### src/rtl/audio_pkg.sv
// ---------------------------------------------------------------------------
// audio_pkg
// Definitions shared by the waveform generators and the I2S transmitter:
//   AUDIO_SAMPLE_W : width of one audio sample (two's complement)
//   I2S_SLOT_W     : BCLK periods per I2S channel slot
//   sample_t       : signed audio sample type
// ---------------------------------------------------------------------------
package audio_pkg;

   localparam int AUDIO_SAMPLE_W = 16;
   localparam int I2S_SLOT_W     = 32;

   typedef logic signed [AUDIO_SAMPLE_W-1:0] sample_t;

endpackage

### src/rtl/i2s_clk_div.sv
// ---------------------------------------------------------------------------
// i2s_clk_div
// Divides the system clock down to the I2S bit clock and reports the clk
// cycle in which each BCLK edge is registered.
//   clk       in  system clock
//   rst       in  asynchronous, active-high reset
//   bclk      out bit clock, toggles every CLK_DIV clk cycles
//   bclk_rise out high in the clk cycle whose edge drives bclk 0->1
//   bclk_fall out high in the clk cycle whose edge drives bclk 1->0
// ---------------------------------------------------------------------------
module i2s_clk_div
   import audio_pkg::*;
#(
   parameter int CLK_DIV = 8
) (
   input  logic clk,
   input  logic rst,
   output logic bclk,
   output logic bclk_rise,
   output logic bclk_fall
);

   localparam int               CNT_W    = (CLK_DIV > 1) ? $clog2(CLK_DIV) : 1;
   localparam logic [CNT_W-1:0] CNT_LAST = CNT_W'(CLK_DIV - 1);

   logic [CNT_W-1:0] div_cnt;
   logic             div_tc;

   assign div_tc    = (div_cnt == CNT_LAST);
   // Strobes lead the registered bclk edge by one cycle so that consumers
   // can update their own registers on the same clk edge as bclk toggles.
   assign bclk_rise = div_tc & ~bclk;
   assign bclk_fall = div_tc &  bclk;

   always_ff @(posedge clk or posedge rst) begin
      if (rst) begin
         div_cnt <= '0;
         bclk    <= 1'b0;
      end else if (div_tc) begin
         div_cnt <= '0;
         bclk    <= ~bclk;
      end else begin
         div_cnt <= div_cnt + 1'b1;
      end
   end

endmodule

### src/rtl/i2s_tx_serializer.sv
// ---------------------------------------------------------------------------
// i2s_tx_serializer
// Serializes mono signed samples onto an I2S link; each accepted sample is
// sent in both the left and right slot of one frame. If no new sample is
// waiting at a frame boundary the previous word is repeated.
//   clk          in  system clock
//   rst          in  asynchronous, active-high reset
//   sample_in    in  signed sample from the waveform generator
//   sample_valid in  sample_in is valid
//   sample_ready out holding buffer empty; accept on valid && ready
//   bclk         out I2S bit clock
//   lrck         out I2S word select (0 = left, 1 = right)
//   sdata        out I2S serial data, MSB first, one BCLK after LRCK edge
//   frame_start  out one-clk pulse when a new frame word is loaded
//   underrun     out one-clk pulse with frame_start when the word was reused
// ---------------------------------------------------------------------------
module i2s_tx_serializer
   import audio_pkg::*;
#(
   parameter int SAMPLE_W = AUDIO_SAMPLE_W,
   parameter int SLOT_W   = I2S_SLOT_W,
   parameter int CLK_DIV  = 8
) (
   input  logic                       clk,
   input  logic                       rst,
   input  logic signed [SAMPLE_W-1:0] sample_in,
   input  logic                       sample_valid,
   output logic                       sample_ready,
   output logic                       bclk,
   output logic                       lrck,
   output logic                       sdata,
   output logic                       frame_start,
   output logic                       underrun
);

   localparam int            FB_W    = $clog2(2 * SLOT_W);
   localparam logic [FB_W-1:0] FB_LAST = FB_W'(2 * SLOT_W - 1);
   localparam logic [FB_W-1:0] SLOT_V  = FB_W'(SLOT_W);

   logic                       bclk_rise;
   logic                       bclk_fall;
   logic                       hold_full;
   logic signed [SAMPLE_W-1:0] hold_reg;
   logic signed [SAMPLE_W-1:0] frame_word;
   logic [FB_W-1:0]            fb;
   logic [FB_W-1:0]            fb_next;
   logic                       accept;
   logic                       load;

   // Bit of the frame word driven at frame position f: the slot position
   // p = f mod SLOT_W carries bit SAMPLE_W-p for 1 <= p <= SAMPLE_W, which
   // yields the I2S one-bit delay and zero padding to the end of the slot.
   function automatic logic slot_bit(input logic signed [SAMPLE_W-1:0] w,
                                     input logic [FB_W-1:0]            f);
      logic [FB_W-1:0] p;
      logic            b;
      p = (f >= SLOT_V) ? f - SLOT_V : f;
      b = 1'b0;
      for (int i = 0; i < SAMPLE_W; i++) begin
         if (p == FB_W'(SAMPLE_W - i)) b = w[i];
      end
      return b;
   endfunction

   i2s_clk_div #(
      .CLK_DIV   (CLK_DIV)
   ) u_clk_div (
      .clk       (clk),
      .rst       (rst),
      .bclk      (bclk),
      .bclk_rise (bclk_rise),
      .bclk_fall (bclk_fall)
   );

   // Outputs only move on BCLK falls; the divider never flags both edges.
   assert property (@(posedge clk) disable iff (rst) !(bclk_rise && bclk_fall));

   assign sample_ready = ~hold_full;
   assign accept       = sample_valid & ~hold_full;
   assign fb_next      = (fb == FB_LAST) ? '0 : fb + 1'b1;
   assign load         = bclk_fall & (fb == FB_LAST);

   // Holding buffer. A load empties it, but an accept in the same cycle
   // (possible only when it was already empty) refills it for next frame.
   always_ff @(posedge clk or posedge rst) begin
      if (rst) begin
         hold_full <= 1'b0;
         hold_reg  <= '0;
      end else begin
         if (accept) begin
            hold_reg  <= sample_in;
            hold_full <= 1'b1;
         end else if (load) begin
            hold_full <= 1'b0;
         end
      end
   end

   // Frame counter, frame word and registered I2S outputs.
   always_ff @(posedge clk or posedge rst) begin
      if (rst) begin
         fb          <= FB_LAST;
         frame_word  <= '0;
         lrck        <= 1'b0;
         sdata       <= 1'b0;
         frame_start <= 1'b0;
         underrun    <= 1'b0;
      end else begin
         frame_start <= load;
         underrun    <= load & ~hold_full;
         if (load && hold_full) frame_word <= hold_reg;
         if (bclk_fall) begin
            fb    <= fb_next;
            lrck  <= (fb_next >= SLOT_V);
            // Position 0 is always padding, so the stale frame_word seen
            // during the load cycle never reaches the wire.
            sdata <= slot_bit(frame_word, fb_next);
         end
      end
   end

endmodule

### config.mk
export PLATFORM = ihp-sg13g2
export DESIGN_NAME = i2s_tx_serializer
export DESIGN_NICKNAME = d
export VERILOG_FILES = /design/src/rtl/audio_pkg.sv /design/src/rtl/i2s_clk_div.sv /design/src/rtl/i2s_tx_serializer.sv
export SDC_FILE = /design/constraint.sdc
export NUM_CORES = 1
export LEC_CHECK = 0
export ABC_AREA = 1
export BUFFER_PORTS_ARGS = -buffer_cell sg13g2_buf_2
export CORE_MARGIN = 25
export CORE_UTILIZATION = 55
export DETAILED_ROUTE_END_ITERATION = 7
export GPL_ROUTABILITY_DRIVEN = 0
export PLACE_DENSITY_LB_ADDON = 0.05
export SETUP_SLACK_MARGIN = 0.1
export SYNTH_ARGS = -nofsm -noshare
export SYNTH_HDL_FRONTEND = slang
export SYNTH_SLANG_ARGS = --single-unit
export TNS_END_PERCENT = 30
### constraint.sdc
create_clock -name clk -period 3.1 [get_ports clk]
set_input_delay 0.62 -clock clk [delete_from_list [all_inputs] [get_ports clk]]
set_output_delay 0.62 -clock clk [all_outputs]
set_load 0.02 [all_outputs]
### ihp-sg13g2_excerpts/config.mk
# Excerpt of ihp-sg13g2/config.mk
# A value set with ?= is a default, which the design's own settings replace.
export DONT_USE_CELLS += \
sg13g2_lgcp_1 \
sg13g2_sighold \
sg13g2_slgcp_1 \
sg13g2_dfrbp_2
export IO_PLACER_V ?= Metal2
export IO_PLACER_H ?= Metal3
export CORE_MARGIN ?= 17.5
export PLACE_DENSITY ?= 0.65
export MIN_ROUTING_LAYER    ?= Metal2
export MAX_ROUTING_LAYER    ?= Metal5
### ihp-sg13g2_excerpts/tech.lef
# Excerpt of ihp-sg13g2/lef/sg13g2_tech.lef
LAYER Metal1
  TYPE ROUTING ;
  DIRECTION HORIZONTAL ;
  PITCH 0.42 ;
  WIDTH 0.16 ;
END Metal1
LAYER Metal2
  TYPE ROUTING ;
  DIRECTION VERTICAL ;
  PITCH 0.48 ;
  WIDTH 0.20 ;
END Metal2
LAYER Metal3
  TYPE ROUTING ;
  DIRECTION HORIZONTAL ;
  PITCH 0.42 ;
  WIDTH 0.20 ;
END Metal3
LAYER Metal4
  TYPE ROUTING ;
  DIRECTION VERTICAL ;
  PITCH 0.48 ;
  WIDTH 0.20 ;
END Metal4
LAYER Metal5
  TYPE ROUTING ;
  DIRECTION HORIZONTAL ;
  PITCH 0.42 ;
  WIDTH 0.20 ;
END Metal5
# Excerpt of ihp-sg13g2/lef/sg13g2_stdcell.lef
SITE CoreSite
  CLASS CORE ;
  SIZE 0.48 BY 3.78 ;
END CoreSite
### ihp-sg13g2_excerpts/setRC.tcl
# Excerpt of ihp-sg13g2/setRC.tcl
# Resistance in kohm and capacitance in pF, per um of wire. Final timing uses extracted values instead.
set_layer_rc -layer Metal2 -resistance 2.53519E-03 -capacitance 1.69121E-04
set_layer_rc -layer Metal3 -resistance 1.54329E-03 -capacitance 1.82832E-04
set_layer_rc -layer Metal4 -resistance 6.31424E-04 -capacitance 1.66454E-04
set_layer_rc -layer Metal5 -resistance 6.84051E-04 -capacitance 8.57431E-05
set_wire_rc -signal -resistance 2.07259E-03 -capacitance 1.73072E-04
set_wire_rc -clock -resistance 2.48603E-03 -capacitance 1.44812E-04
### ihp-sg13g2_excerpts/cells.lib
/* Parts of the Liberty data used for synthesis and timing (excerpt, values as in the source). It
   holds, for a selection of cell families, the type with the most instances after synthesis of run
   1. Some cells of the worst setup path after layout of run 1 are included. Delay tables are given
   for some arcs of that path. Further tables are examples, with their first few index points only.
   Other cells, attributes and tables are omitted. */
/* ihp-sg13g2/lib/sg13g2_stdcell_typ_1p20V_25C.lib */
library (sg13g2_stdcell_typ_1p20V_25C) {
  delay_model : table_lookup;
  capacitive_load_unit (1,pf);
  leakage_power_unit : "1pW";
  time_unit : "1ns";
  voltage_unit : "1V";
  nom_temperature : 25;
  nom_voltage : 1.2;
  operating_conditions (sg13g2_stdcell_typ_1p20V_25C) {
    process : 1;
    temperature : 25;
    voltage : 1.2;
  }
  lu_table_template (TIMING_DELAY_7x7ds1) {
    variable_1 : input_net_transition;
    variable_2 : total_output_net_capacitance;
  }
  power_lut_template (passive_POWER_7x1ds1) {
    variable_1 : input_transition_time;
  }
  cell (sg13g2_buf_1) {
    area : 7.2576;
    pin (X) {
      direction : "output";
      function : "A";
      max_capacitance : 0.3;
      timing () {
        related_pin : "A";
        timing_sense : positive_unate;
        timing_type : combinational;
        cell_fall (TIMING_DELAY_7x7ds1) {
          index_1 ("0.0186, 0.0966, 0.174, 0.3294, 0.6408, 1.263, 2.5074");
          index_2 ("0.001, 0.0234, 0.039, 0.0648, 0.108, 0.18, 0.3");
          values ( \
            "0.0526983, 0.107891, 0.142774, 0.200168, 0.296146, 0.455843, 0.722237", \
            "0.0854813, 0.142136, 0.177085, 0.234525, 0.330515, 0.491617, 0.756459", \
            "0.105421, 0.163464, 0.198522, 0.256115, 0.352066, 0.511884, 0.778005", \
            "0.132725, 0.194589, 0.229552, 0.287209, 0.383192, 0.54323, 0.809102", \
            "0.16867, 0.237272, 0.27227, 0.32979, 0.425438, 0.585066, 0.851331", \
            "0.212305, 0.292907, 0.329177, 0.387075, 0.482603, 0.641712, 0.908017", \
            "0.262584, 0.362418, 0.402889, 0.463657, 0.559591, 0.719389, 0.985341" \
          );
        }
      }
    }
    pin (A) {
      direction : "input";
      capacitance : 0.00226339;
    }
  }
  cell (sg13g2_dfrbpq_1) {
    area : 48.9888;
    cell_leakage_power : 510.516;
    pin (Q) {
      direction : "output";
      function : "IQ";
      max_capacitance : 0.3;
      timing () {
        related_pin : "CLK";
        timing_sense : non_unate;
        timing_type : rising_edge;
        cell_fall (TIMING_DELAY_7x7ds1) {
          index_1 ("0.0186, 0.0966, 0.174, 0.3294, 0.6408, 1.263, 2.5074");
          index_2 ("0.001, 0.0234, 0.039, 0.0648, 0.108, 0.18, 0.3");
          values ( \
            "0.154285, 0.209118, 0.243731, 0.300859, 0.396453, 0.555453, 0.820278", \
            "0.191894, 0.246853, 0.281603, 0.338701, 0.434144, 0.593605, 0.857955", \
            "0.217177, 0.272107, 0.306819, 0.363899, 0.459339, 0.618299, 0.883161", \
            "0.253708, 0.308658, 0.343414, 0.400468, 0.495945, 0.654813, 0.919667", \
            "0.304544, 0.359502, 0.394272, 0.451322, 0.546755, 0.705678, 0.97054", \
            "0.373717, 0.428682, 0.463415, 0.520528, 0.615938, 0.774976, 1.03977", \
            "0.460282, 0.51517, 0.549932, 0.607023, 0.702482, 0.861511, 1.12629" \
          );
        }
      }
    }
    pin (CLK) {
      direction : "input";
      capacitance : 0.00276968;
      internal_power () {
        rise_power (passive_POWER_7x1ds1) {
          index_1 ("0.0186, 0.0966, 0.174");
          values ( \
            "0.0110468, 0.0106605, 0.0106869" \
          );
        }
      }
    }
    pin (D) {
      direction : "input";
      capacitance : 0.00141962;
    }
    pin (RESET_B) {
      direction : "input";
      capacitance : 0.00508666;
    }
    ff (IQ,IQN) {
      clear : "RESET_B'";
      clocked_on : "CLK";
      next_state : "D";
    }
  }
  cell (sg13g2_inv_1) {
    area : 5.4432;
    cell_leakage_power : 63.0032;
    pin (Y) {
      direction : "output";
      function : "!(A)";
      max_capacitance : 0.3;
    }
    pin (A) {
      direction : "input";
      capacitance : 0.00286745;
    }
  }
  cell (sg13g2_nand2_1) {
    area : 7.2576;
    cell_leakage_power : 81.2456;
    pin (Y) {
      direction : "output";
      function : "!(A*B)";
      max_capacitance : 0.3;
    }
    pin (A) {
      direction : "input";
      capacitance : 0.00288593;
    }
    pin (B) {
      direction : "input";
      capacitance : 0.00297812;
    }
  }
  cell (sg13g2_nor2_1) {
    area : 7.2576;
    cell_leakage_power : 82.9235;
    pin (Y) {
      direction : "output";
      function : "!(A+B)";
      max_capacitance : 0.3;
    }
    pin (A) {
      direction : "input";
      capacitance : 0.00304068;
    }
    pin (B) {
      direction : "input";
      capacitance : 0.00291906;
    }
  }
  cell (sg13g2_nor2_2) {
    area : 10.8864;
    pin (Y) {
      direction : "output";
      function : "!(A+B)";
      max_capacitance : 0.3;
      timing () {
        related_pin : "B";
        timing_sense : negative_unate;
        timing_type : combinational;
        cell_rise (TIMING_DELAY_7x7ds1) {
          index_1 ("0.0186, 0.0966, 0.174, 0.3294, 0.6408, 1.263, 2.5074");
          index_2 ("0.001, 0.0234, 0.039, 0.0648, 0.108, 0.18, 0.3");
          values ( \
            "0.0310609, 0.0993172, 0.144975, 0.219761, 0.344584, 0.552478, 0.899323", \
            "0.0515849, 0.133242, 0.179925, 0.255235, 0.380412, 0.588677, 0.935714", \
            "0.062146, 0.161613, 0.212425, 0.289809, 0.415365, 0.623506, 0.970105", \
            "0.0767924, 0.204997, 0.266687, 0.354271, 0.486423, 0.696637, 1.04305", \
            "0.0960221, 0.26652, 0.346924, 0.456857, 0.612191, 0.839146, 1.19266", \
            "0.121341, 0.34647, 0.454533, 0.599503, 0.797765, 1.07213, 1.46405", \
            "0.153764, 0.45101, 0.594452, 0.790402, 1.05603, 1.41106, 1.90204" \
          );
        }
      }
    }
    pin (A) {
      direction : "input";
      capacitance : 0.00580332;
    }
    pin (B) {
      direction : "input";
      capacitance : 0.00560432;
    }
  }
}
**Word level (Yosys, flattened, before mapping)**

Cells that the tools add are included.

- Register bits: 47
- Input bits: 19
- Output and inout bits: 6
- Logic and storage cells: 61

- $add $sub $neg: 3
- Magnitude comparators: 1
- Equal/unequal tests: 18
- Muxes and demuxes: 21
- Bitwise operators: 6
- Reductions and logical operators: 2

Operator list:

| kind | number |
|---|---|
| $eq 6x4->1 const B | 8 |
| $eq 6x3->1 const B | 4 |
| $mux 1 | 18 |
| $eq 6x2->1 const B | 2 |
| $mux 6 | 2 |
| $add 6x1->6 const B | 1 |
| $eq 6x1->1 const B | 1 |
| $eq 6x5->1 const B | 1 |
| $eq 6x6->1 const B | 1 |
| $ge 6x6->1 const B | 1 |
| $sub 6x6->6 const B | 1 |
| $and 1x1->1 | 4 |
| $add 3x1->3 const B | 1 |
| $eq 3x3->1 const B | 1 |
| $mux 3 | 1 |
| $not 1->1 | 2 |
| $reduce_bool 2->1 | 1 |
| $logic_and 1x1->1 | 1 |

**Longest topological paths before layout**

Gate-level depths: netlist of run 1.

- Depth in word-level cells: 21
- Gate-level depth with buffers: 12
- Gate-level depth less buffers: 11

**Hierarchy**

A second synthesis of run 1 with hierarchy kept.

- Cell total of the unflattened synthesis: 239
- Area total of the unflattened synthesis: 3844.7 µm²

Modules (own cells, without submodules):

| module | instances | cells each | area an instance (µm²) | sequential area each (µm²) |
|---|---|---|---|---|
| i2s_tx_serializer | 1 | 222 | 3532.6 | 2106.5 |
| i2s_clk_div | 1 | 17 | 312.1 | 196.0 |

**Worst setup path before layout of run 1**

OpenSTA, ideal clock, no wires.

- Kind: input-to-reg
- From: in sample_valid
- To: reg hold_reg[10]
- Library setup time: 0.122 ns
- Arrival: 1.011 ns
- Required time: 2.978 ns
- Path slack: 1.967 ns
- Cell stages on the path: 3
- Buffers on the path: 1
- Cell sequence: nand2_1 -> buf_1 -> mux2_1

- Cells in the longest elaborated chain, start to end: 1

RTL lines:

| item | RTL line | text |
|---|---|---|
| start: declaration | i2s_tx_serializer.sv:27 | `input logic sample_valid,` |
| $and 1x1->1 | i2s_tx_serializer.sv:79 | `assign accept = sample_valid & ~hold_full;` |
| end signal: assignment | i2s_tx_serializer.sv:91 | `hold_reg <= sample_in;` |
| end: declaration | i2s_tx_serializer.sv:43 | `logic signed [SAMPLE_W-1:0] hold_reg;` |

No other way between the ends.
A chain may end at the register's enable or synchronous reset.

**Worst setup path in the final report of run 1**

- From: reg fb[1]
- To: reg frame_word[13]

- Cells in the longest elaborated chain, start to end: 3

RTL lines:

| item | RTL line | text |
|---|---|---|
| start: declaration | i2s_tx_serializer.sv:45 | `logic [FB_W-1:0] fb;` |
| start signal: assignment | i2s_tx_serializer.sv:113 | `fb <= fb_next;` |
| $eq 6x6->1 | i2s_tx_serializer.sv:81 | `assign load = bclk_fall & (fb == FB_LAST);` |
| $and 1x1->1 | i2s_tx_serializer.sv:81 |  |
| named net load | i2s_tx_serializer.sv:48 | `logic load;` |
| $logic_and 1x1->1 | i2s_tx_serializer.sv:111 | `if (load && hold_full) frame_word <= hold_reg;` |
| end signal: assignment | i2s_tx_serializer.sv:111 |  |
| end: declaration | i2s_tx_serializer.sv:44 | `logic signed [SAMPLE_W-1:0] frame_word;` |

The timed path passes the listed nets, and every way through them passes these cells.

**Use of the excerpt's cells after synthesis of run 1**

Cells by type:

| cell type | number | area of all instances (µm²) |
|---|---|---|
| dfrbpq_1 | 47 | 2302.5 |
| nand2_1 | 42 | 304.8 |
| inv_1 | 32 | 174.2 |
| nor2_1 | 30 | 217.7 |
| buf_1 | 3 | 21.8 |
| nor2_2 | 1 | 10.9 |
| types not in the excerpt (14) | 71 | 740.3 |
| all cells | 226 | 3772.1 |

**Cell delays on the worst setup path of the routed design of run 1**

Extracted parasitics: loads include the wires, and delays are computed at the effective capacitance, not at the whole load.

- Kind: reg-to-reg
- Clock arrival at the launching flip-flop: 0.2299 ns

Arcs:

| cell type | arc | edge in and out | input wire delay (ns) | input transition (ns) | fanout | load (pF) | arc delay (ns) |
|---|---|---|---|---|---|---|---|
| dfrbpq_1 | CLK to Q | rise to fall | 0.0000 | 0.0442 | 7 | 0.0305 | 0.2371 |
| nor3_2 | B to Y | fall to rise | 0.0001 | 0.0989 | 2 | 0.0103 | 0.1324 |
| nand2_2 | A to Y | rise to fall | 0.0001 | 0.1035 | 4 | 0.0173 | 0.0934 |
| inv_1 | A to Y | fall to rise | 0.0002 | 0.0736 | 2 | 0.0065 | 0.0539 |
| nand3_1 | A to Y | rise to fall | 0.0000 | 0.0432 | 2 | 0.0108 | 0.1128 |
| nor2_2 | B to Y | fall to rise | 0.0001 | 0.1115 | 3 | 0.0142 | 0.1038 |
| nand2_2 | A to Y | rise to fall | 0.0001 | 0.0870 | 6 | 0.0260 | 0.1106 |
| buf_1 | A to X | fall to fall | 0.0005 | 0.0959 | 6 | 0.0238 | 0.1423 |
| buf_1 | A to X | fall to fall | 0.0006 | 0.0803 | 5 | 0.0183 | 0.1220 |
| buf_1 | A to X | fall to fall | 0.0001 | 0.0656 | 6 | 0.0245 | 0.1307 |
| o21ai_1 | A2 to Y | fall to rise | 0.0003 | 0.0821 | 1 | 0.0046 | 0.1089 |

- Arrival: 1.5800 ns
- Required time: 3.1954 ns
- Path slack: 1.6154 ns

==> results of run 1 <==
-- cells in the mapped netlist (all sizes together) --
library cell  instances
xor2                  2
nand3                 6
a21o                  1
o21ai                18
nand2                45
a21oi                20
dfrbpq               47
nor2b                 5
nor2                 31
inv                  32
mux2                  3
nor3                  5
buf                   7
xnor2                 4
-- critical path: cells and delay by family, from the launching register on --
kind | cells | cell delay (ps)
buffers and inverters | 4 | 440
AO/OA/AOI/OAI | 1 | 110
flip-flops | 1 | 240
AND/OR/NAND/NOR | 5 | 540
-- area by class of cell --
| class | instances | area, um^2 | share of cell area (%) |
|---|---|---|---|
| flip-flops and latches | 47 | 2300 | 55.1 |
| multi-input cells | 140 | 1220 | 29.2 |
| repair buffers | 41 | 341 | 8.17 |
| inverters | 32 | 174 | 4.17 |
| clock buffers | 9 | 131 | 3.13 |
| clock inverters | 1 | 5.44 | 0.130 |
-- worst paths after layout --
kind,endpoint,cells past startpoint,slack [ps]
worst max register to register,frame_word[13]$_DFFE_PP0P_,10,1620
max in group asynchronous,lrck$_DFFE_PP0P_,4,1860
worst max-delay path,frame_word[13]$_DFFE_PP0P_,10,1620
min in group asynchronous,u_clk_div.div_cnt[0]$_DFF_PP0_,2,680
worst min-delay path,u_clk_div.div_cnt[1]$_DFF_PP0_,1,280
worst min register to register,u_clk_div.div_cnt[1]$_DFF_PP0_,1,280
-- routing by layer --
metal   GRT usage (%)  up-vias
Metal1              -      836
Metal5              0        -
Metal4              0        0
Metal2           12.8      669
Metal3           7.77       12
-- cell families after synthesis --
family	synth area share, %
simple gates	19.1
flops	61.0
compound gates	9.48
buf+inv	6.59
xor+xnor	2.31
mux	1.44
-- metrics by stage --
step	utilization, %	hold slack, ps	std cells	worst slack (ps)
floorplan	-	246	226	1450
global placement	62.0	256	260	1640
detailed placement	62.0	269	260	1600
CTS	64.1	281	270	1610
global route	64.1	300	270	1440
finish	64.1	281	270	1620
-- report_power, final --
part | total [mW] | switching (mW) | internal [mW]
registers | 0.877 | 0.0134 | 0.864
clock network | 0.235 | 0.127 | 0.108
logic | 0.0709 | 0.0412 | 0.0296
total | 1.18 | 0.182 | 1.00
-- cell usage in the layout, fill, tap and decap left out --
| cell type | instances |
|---|---|
| nor2_2 | 1 |
| nand3_1 | 6 |
| nand2_1 | 42 |
| nor2b_2 | 1 |
| a21oi_1 | 20 |
| xor2_1 | 2 |
| inv_1 | 33 |
| o21ai_1 | 18 |
| xnor2_1 | 4 |
| nor3_1 | 4 |
| nor2_1 | 30 |
| buf_2 | 24 |
| a21o_1 | 1 |
| nand2_2 | 3 |
| mux2_1 | 3 |
| nor3_2 | 1 |
| buf_1 | 17 |
| buf_4 | 9 |
| dfrbpq_1 | 47 |
| nor2b_1 | 4 |
==> metrics, run 1 <==
DP HPWL=4.60 mm; Final nets=290; largest cells by area after synthesis=dfrbpq_1, nand2_1, nor2_1, a21oi_1, inv_1; Hold Vio Cnt, Final=0; clock buffer depth=2; CP startpoint kind=flip-flop; # rows=21; I/O pins=25; slowest stage delay, CP=240 ps; Metal2 Wirelength=3.26 mm; Synthesized Nets=245; outcome=completed; Max-Cap Viols=0; Setup TNS=0 ps; CORE AREA=6520 um^2; setup bufs post-CTS=0; worst skew pair latency=230 ps; fin crit period=1480 ps; post-synthesis cell type count=20; fin crit share=47.9%; critical-path cell list=nor3_2 -> nand2_2 -> inv_1 -> nand3_1 -> nor2_2 -> nand2_2 -> buf_1 -> buf_1 -> buf_1 -> o21ai_1; VDD IR max=4.44 mV; antenna violations before repair=0; Die ar.=17600 um^2; n_taps=0; Max Clock Freq=0.674 GHz; CP Class=reg -> reg; DR vias=1517; post-route ant nets=0; layout cell share with drive strength beyond 1=14.4%; Tightest Hold Check Type=reg -> reg; worst-path fanout max=7; Lkg Pwr=167 nW; # fillers=339; remaining routing DRC violations=0; Final Power=1.18 mW; Rel. slew slack=90.3%; final wirelength=5.94 mm; P per Cell Area=283 nW/um^2; DR WL Metal4=73 um; routed vias/inst=5.62; crit path from=fb[1]$_DFFE_PP1P_; crit path DAT=1580 ps; CTS tree=built; Clock Pin Slew Worst Setup and Hold Paths=40 ps; placed cell area=4040 um^2; wire per inst=22.0 um; Gate Count Post-Synth=226; Reg2Reg Launch Point=fb[1]$_DFFE_PP1P_; Synth area leader=dfrbpq_1; Die Span X=133 um; uppermost layer routed=Metal4; most used cell, CP=buf_1; Clock Sink Count=47; All-Layer GR Usage=5.00%; first-pass GRT wire length=9.63 mm; top cell type's share of synthesized area=61.0%; RSZ-0062 raised after global routing=no; crit path capture type=flip-flop; Least-Margin Pin Slew=243 ps; starting DRC count in detailed routing=42; maximum number of pins on one net before global-route repair=9; max-fanout violation count=0; Syn Area/Cell=16.7 um^2; Area Growth Syn to Fin=10.7%; total CTS buffers=9; initial core utilization=57.9%; final setup violating endpoints=0; number of global-route vias before repair=1586; synthesized area=3770 um^2; Critical-path top delay cell=dfrbpq_1; Metal3 wire len=2.61 mm; port bufs=24; register area share after synthesis=61.0%; Post-CTS Hold Buffers=0; Worst EP required=3200 ps; Die H=133 um; H-tree depth=3; Max Slew Vio Count=0; Finished Cell Area=4170 um^2; global route overflow=0; hold_sp=u_clk_div.div_cnt[1]$_DFF_PP0_; diode count=0; DRT Pass-1 Iters=4; cts repair resizes=0; Yosys Warn Count=1; root buffer cell=buf_4; Clock Skews=6.50 ps; flops & latches, synth=47
(Power assumes the default switching activity.)
==> run 2, diff against run 1 <==
- CORE_UTILIZATION: 55 -> 51
- clock period: 3.1 -> 1.2 ns (I/O delays scaled with it)
==> run 2 against run 1 <==
Die area increased by 4.9%. Final area grew 6.4%. Wire length fell by 5.1%. Clock skew is 1.5 ps lower. Via count down 0.20%. Register-to-register slack got worse by 1500 ps. Worst setup slack got worse by 1500 ps. Sequential power grew to 2.6 times the previous value. Clock-buffer cell count did not move. Sequential share of layout area down 3.3 points. Critical path type unchanged. Highest routed layer unchanged.
==> metrics, run 2 (synthesis gave the netlist of run 1 again) <==
outcome=completed; critical-path cell list=nor3_2 -> nand2_2 -> inv_2 -> nand3_1 -> nor2_2 -> nand2_2 -> buf_8 -> buf_16 -> o21ai_1; Die ar.=18500 um^2 (+4.9%); P per Cell Area=688 nW/um^2 (+140%); Critical-path top delay cell=dfrbpq_2; All-Layer GR Usage=4.49% (-0.51 points); root buffer cell=buf_4; worst hold path cell count=3 (+2); Final Hold Slack=186 ps (-95.6 ps); Least-Margin Pin Slew=219 ps (-24.8 ps); placed cell area=4130 um^2 (+2.2%); slowest stage delay, CP=190 ps (-50 ps); maximum number of pins on one net before global-route repair=9 (unchanged); Flop pwr share=74.2% (about the same); fin util=62.5% (-1.5 points); wire per inst=19.8 um (-9.8%); hold_sp=sample_in[5]; number of global-route vias before repair=1554 (-2.0%); Reg2Reg Launch Point=fb[0]$_DFFE_PP1P_; Worst EP required=1300 ps (-1900 ps); RR Endpoint=frame_word[7]$_DFFE_PP0P_; VDD IR max=4.69 mV (+5.8%); Finished Cell Area=4440 um^2 (+6.4%); CTS tree=built; CP startpoint kind=flip-flop; Final WS setup=104 ps (-1510 ps); final setup violating endpoints=0 (unchanged); Hold Vio Cnt, Final=0 (unchanged); most used cell, CP=nand2_2; cells on worst reg2reg path=9 (-1); Final nets=304 (+4.8%); crit path DAT=1200 ps (-380 ps); global route overflow=0 (unchanged); Cells after DPL=270 (+3.8%); crit path capture type=flip-flop; DR vias=1514 (-0.20%); max-fanout violation count=0 (unchanged); clock buffer depth=2 (unchanged); Post-CTS Hold Buffers=0 (unchanged); fin crit share=91.3% (+43 points); Max Clock Freq=0.912 GHz (+35%); combinational power share=6.1% (about the same); H-tree depth=3 (unchanged); Setup TNS=0 ps (unchanged); remaining routing DRC violations=0 (unchanged); # rows=22 (+4.8%); Finished Layout Cells=284 (+5.2%); Clock Power Share=19.7% (-0.2 points); Rel. slew slack=91.3% (+0.99 points); Die H=136 um (+2.4%); I/O pins=25 (unchanged); CORE AREA=7110 um^2 (+9.1%); Die Span X=136 um (+2.4%); initial core utilization=53.1% (-4.8 points); sw frac=15.3% (-0.084 points); RSZ-0062 raised after global routing=yes; fin crit period=1100 ps (-389 ps); Max-Cap Viols=0 (unchanged); Sw Pwr=468 uW (+160%); DP HPWL=4.36 mm (-5.4%); Clock Sink Count=47 (unchanged); CP Class=reg -> reg; P_int=2.59 mW (+160%); routed vias/inst=5.33 (-5.1%); Final Power=3.06 mW (+160%); total CTS buffers=9 (unchanged); layout cell share with drive strength beyond 1=20.8% (+6.3 points); Clock Skews=5.02 ps (-1.49 ps); starting DRC count in detailed routing=53 (+26%); n_taps=0 (unchanged); Tightest Hold Check Type=in -> reg; Hold Path End=hold_reg[5]$_DFFE_PP0P_; Max Slew Vio Count=0 (unchanged); port bufs=24 (unchanged); Area Growth Syn to Fin=17.8%; post-route ant nets=0 (unchanged); DRT Pass-1 Iters=4 (unchanged); pre-CTS setup slack=52.9 ps (-1550 ps); worst skew pair latency=230 ps (about the same); most frequent cells in the layout=dfrbpq_1, nand2_1, inv_1; worst-path fanout max=8 (+1); most common cell after layout, fill and taps aside=dfrbpq_1; first-pass GRT wire length=8.94 mm (-7.2%); Clock Pin Slew Worst Setup and Hold Paths=50 ps (about the same); FF-to-FF setup slack=100 ps (-1510 ps); diode count=0 (unchanged); final wirelength=5.64 mm (-5.1%); antenna violations before repair=0 (unchanged); Lkg Pwr=189 nW (+13%); # fillers=384 (+13%)
## run 2: cell types whose count changed in the layout (fill, tap and decap cells not counted), sizes merged
cell  before  now
buf       50   64
## run 2: metal layers
layer,global-route usage (%),up-vias,part of all wire [%],wire length (um)
Metal5,0,-,0,0
Metal4,0,0,1.2,70
Metal3,7.69,19,47,2640
Metal2,10.6,631,52,2930
Metal1,-,864,-,-
## run 2: worst max-delay path, delay by kind of cell, from the launching register on
family	cells	cell delay, ps
DFF	1	190
and+or+nand+nor	5	480
AOI/OAI and AO/OA	1	90
buffers and inverters	3	210
## run 2: worst max-delay path by stage
stage | from | endpoint | depth (start not counted)
floorplan | fb[1]$_DFFE_PP1P_ | frame_word[10]$_DFFE_PP0P_ | 9
global placement | fb[0]$_DFFE_PP1P_ | sdata$_DFFE_PP0P_ | 11
detailed placement | fb[0]$_DFFE_PP1P_ | sdata$_DFFE_PP0P_ | 11
CTS | fb[1]$_DFFE_PP1P_ | frame_word[7]$_DFFE_PP0P_ | 8
global route | fb[1]$_DFFE_PP1P_ | sdata$_DFFE_PP0P_ | 10
finish | fb[0]$_DFFE_PP1P_ | frame_word[7]$_DFFE_PP0P_ | 9
## run 2: power groups by stage
stage / clock, mW / sequential, mW / combinational [mW]
floorplan: 0 / 2.28 / 0.123
global placement: 0 / 2.29 / 0.186
detailed placement: 0 / 2.29 / 0.190
CTS: 0.620 / 2.26 / 0.191
global route: 0.666 / 2.28 / 0.215
finish: 0.603 / 2.27 / 0.187
## run 2: timing repair
| action | CTS | global route |
|---|---|---|
| pin swaps | 0 | 3 |
| endpoints found under the setup margin | 5 | 17 |
| resized for setup | 3 | 20 |
| setup buffers | 0 | 4 |
## run 2: final cells by class
class                      instances  area, um^2  share of cell area, %
multi-input combinational        140        1240                   27.9
inverter                          32         180                   4.04
clock buffer                       9         131                   2.94
sequential                        47        2310                   51.9
timing repair buffer              55         582                   13.1
clock inverter                     1        5.44                  0.122
==> run 3, diff against run 2 <==
- ABC_AREA: 1 -> 0
- CORE_UTILIZATION: 51 -> 55
- clock period: 1.2 -> 1.37 ns (I/O delays scaled with it)
==> run 3 against run 2 <==
Synthesized cell count decreased by 33%. Fmax decreased by 7.2%. Cell count decreased by 29%. Critical endpoint unchanged. Largest cell class unchanged.
==> metrics, run 3 <==
Clock Pin Slew Worst Setup and Hold Paths=50 ps (about the same); pre-CTS setup slack=186 ps (+133 ps); CP Class=reg -> reg; Rel. slew slack=85.7% (-5.6 points); # fillers=309 (-20%); worst skew pair latency=230 ps (about the same); register area share after synthesis=62.4% (+1.4 points); Hold Vio Cnt, Final=0 (unchanged); Max-Cap Viols=0 (unchanged); CP startpoint kind=flip-flop; most common cell after layout, fill and taps aside=dfrbpq_1; Max Slew Vio Count=0 (unchanged); Synth area leader=dfrbpq_1; Final WS setup=190 ps (+85.6 ps); top cell type's share of synthesized area=62.4% (+1.4 points); post-route ant nets=0 (unchanged); crit path DAT=1290 ps (+90 ps); maximum number of pins on one net before global-route repair=9 (unchanged); max-fanout violation count=0 (unchanged); routed vias/inst=6.18 (+16%); worst-path fanout max=7 (-1); DR vias=1243 (-18%); Gate Count Post-Synth=151 (-33%); final setup violating endpoints=0 (unchanged); post-synthesis cell type count=26 (+30%); dominant synthesized flop cell=dfrbpq_1; Clock Skews=5.03 ps (+0.0135 ps); VDD IR max=4.69 mV (-0.13%); crit path capture type=flip-flop; remaining routing DRC violations=0 (unchanged); Area Growth Syn to Fin=12.6%; final wirelength=5.29 mm (-6.2%); P per Cell Area=638 nW/um^2 (-7.4%); first-pass GRT wire length=8.47 mm (-5.2%); DRT Pass-1 Iters=4 (unchanged); n_taps=0 (unchanged); H-tree depth=3 (unchanged); Final Power=2.65 mW (-13%); Metal2 Wirelength=2.89 mm (-1.2%); combinational power share=4.8% (-1.3 points); Post-CTS Hold Buffers=0 (unchanged); layout cell share with drive strength beyond 1=22.4% (+1.6 points); synthesized area=3690 um^2 (-2.2%); Tightest Hold Check Type=in -> reg; Synthesized Nets=170 (-31%); Max Clock Freq=0.847 GHz (-7.2%); wire per inst=26.3 um (+33%); sw frac=13.5% (-1.8 points); Yosys Warn Count=1 (unchanged); initial core utilization=57.3% (+4.2 points); fin crit share=86.2% (-5.2 points); DR WL Metal4=75 um (+7.1%); critical-path cell list=nand4_1 -> nand2b_2 -> nor3_2 -> nand2_2 -> buf_2 -> mux2_1; RSZ-0062 raised after global routing=yes; Final nets=221 (-27%); P_int=2.29 mW (-12%); Flop pwr share=75.7% (+1.5 points); Critical-path top delay cell=dfrbpq_1; global route overflow=0 (unchanged); outcome=completed; largest cells by area after synthesis=dfrbpq_1, mux2_1, xnor2_1, nor2b_1, o21ai_1; Syn Area/Cell=24.4 um^2 (+46%); fin crit period=1180 ps (+84.4 ps); Clock Sink Count=47 (unchanged); CTS tree=built; root buffer cell=buf_4; Die H=132 um (-3.0%); All-Layer GR Usage=4.45% (-0.038 points); DP HPWL=4.17 mm (-4.3%); clock buffer depth=2 (unchanged); Die Span X=132 um (-3.0%); slowest stage delay, CP=230 ps (+40 ps); Metal3 wire len=2.32 mm (-12%); Lkg Pwr=168 nW (-11%); total CTS buffers=9 (unchanged); antenna violations before repair=0 (unchanged); Die ar.=17400 um^2 (-5.9%); Least-Margin Pin Slew=359 ps (+141 ps); Clock Power Share=19.6% (about the same); most frequent cells in the layout=dfrbpq_1, mux2_1, buf_2; # rows=21 (-4.5%); Cells after DPL=189 (-30%); Sw Pwr=358 uW (-24%); flops & latches, synth=47 (unchanged); port bufs=24 (unchanged); number of global-route vias before repair=1341 (-14%); starting DRC count in detailed routing=57 (+7.5%); most frequent cell after synthesis=dfrbpq_1; CORE AREA=6440 um^2 (-9.4%); diode count=0 (unchanged); most frequent cells after synthesis=dfrbpq_1, mux2_1, xnor2_1; I/O pins=25 (unchanged); Setup TNS=0 ps (unchanged); Finished Layout Cells=201 (-29%); Worst EP required=1480 ps (+180 ps)
run 3: path summary, 6_finish.rpt:
check	startpoint	endpoint	slack [ps]	depth (start not counted)
setup / recovery	u_clk_div.div_cnt[0]$_DFF_PP0_	frame_word[7]$_DFFE_PP0P_	190	6
hold / removal	sample_valid	hold_full$_DFFE_PP0P_	220	3
setup reg to reg	u_clk_div.div_cnt[0]$_DFF_PP0_	frame_word[7]$_DFFE_PP0P_	190	6
hold reg to reg	lrck$_DFFE_PP0P_	lrck$_DFFE_PP0P_	280	2
max in group asynchronous	rst	frame_word[5]$_DFFE_PP0P_	690	4
min in group asynchronous	rst	fb[2]$_DFFE_PP1P_	310	2
run 3: worst max-delay path, delay by kind of cell (launching register included):
kind	cells	cell delay, ps
buffers and inverters	1	150
flip-flops	1	230
multiplexers	1	150
AND/OR/NAND/NOR	4	520
run 3: metal layers:
| metal | track usage [%] | part of all wire (%) | vias to the layer above |
|---|---|---|---|
| Metal5 | 0 | 0 | - |
| Metal4 | 0 | 1.4 | 0 |
| Metal3 | 6.95 | 44 | 19 |
| Metal2 | 11.4 | 55 | 559 |
| Metal1 | - | - | 665 |
run 3: cells by family after synthesis:
kind of cell | after synthesis | share of synthesized area, %
buffers and inverters | 12 | 3.05
AOI/OAI and AO/OA | 14 | 3.88
DFF | 47 | 62.4
xor gates and xnor gates | 9 | 3.54
muxes | 37 | 18.7
and+or+nand+nor | 32 | 8.36
run 3: through the flow:
stage | utilization [%] | area [um^2] | hold WS [ps]
2_1_floorplan | - | 3690 | 270
3_3_place_gp | 62.1 | 4000 | 278
3_5_place_dp | 62.1 | 4000 | 278
4_1_cts | 64.2 | 4140 | 218
5_1_grt | 64.5 | 4150 | 212
6_report | 64.5 | 4150 | 224
run 3: layout make-up:
type | instances | area, um^2 | share of cell area (%)
clock buffers | 9 | 131 | 3.15
clock inverters | 1 | 5.44 | 0.131
inverters | 5 | 29.0 | 0.699
multi-input cells | 92 | 1270 | 30.7
flip-flops and latches | 47 | 2300 | 55.4
repair buffers | 47 | 412 | 9.92
run 3: power groups by stage:
stage / registers [mW] / logic (mW) / clock network (mW)
2_1_floorplan: 2.01 / 0.0883 / 0
3_5_place_dp: 2.03 / 0.128 / 0
3_3_place_gp: 2.03 / 0.123 / 0
4_1_cts: 2.01 / 0.128 / 0.531
6_report: 2.00 / 0.126 / 0.518
5_1_grt: 2.01 / 0.140 / 0.574
run 3: timing repair:
item | 4_1_cts | 5_1_grt
endpoints found under the hold margin | 0 | 0
setup endpoints to repair | 0 | 16
gates resized for setup | 0 | 1
setup buffers | 0 | 2
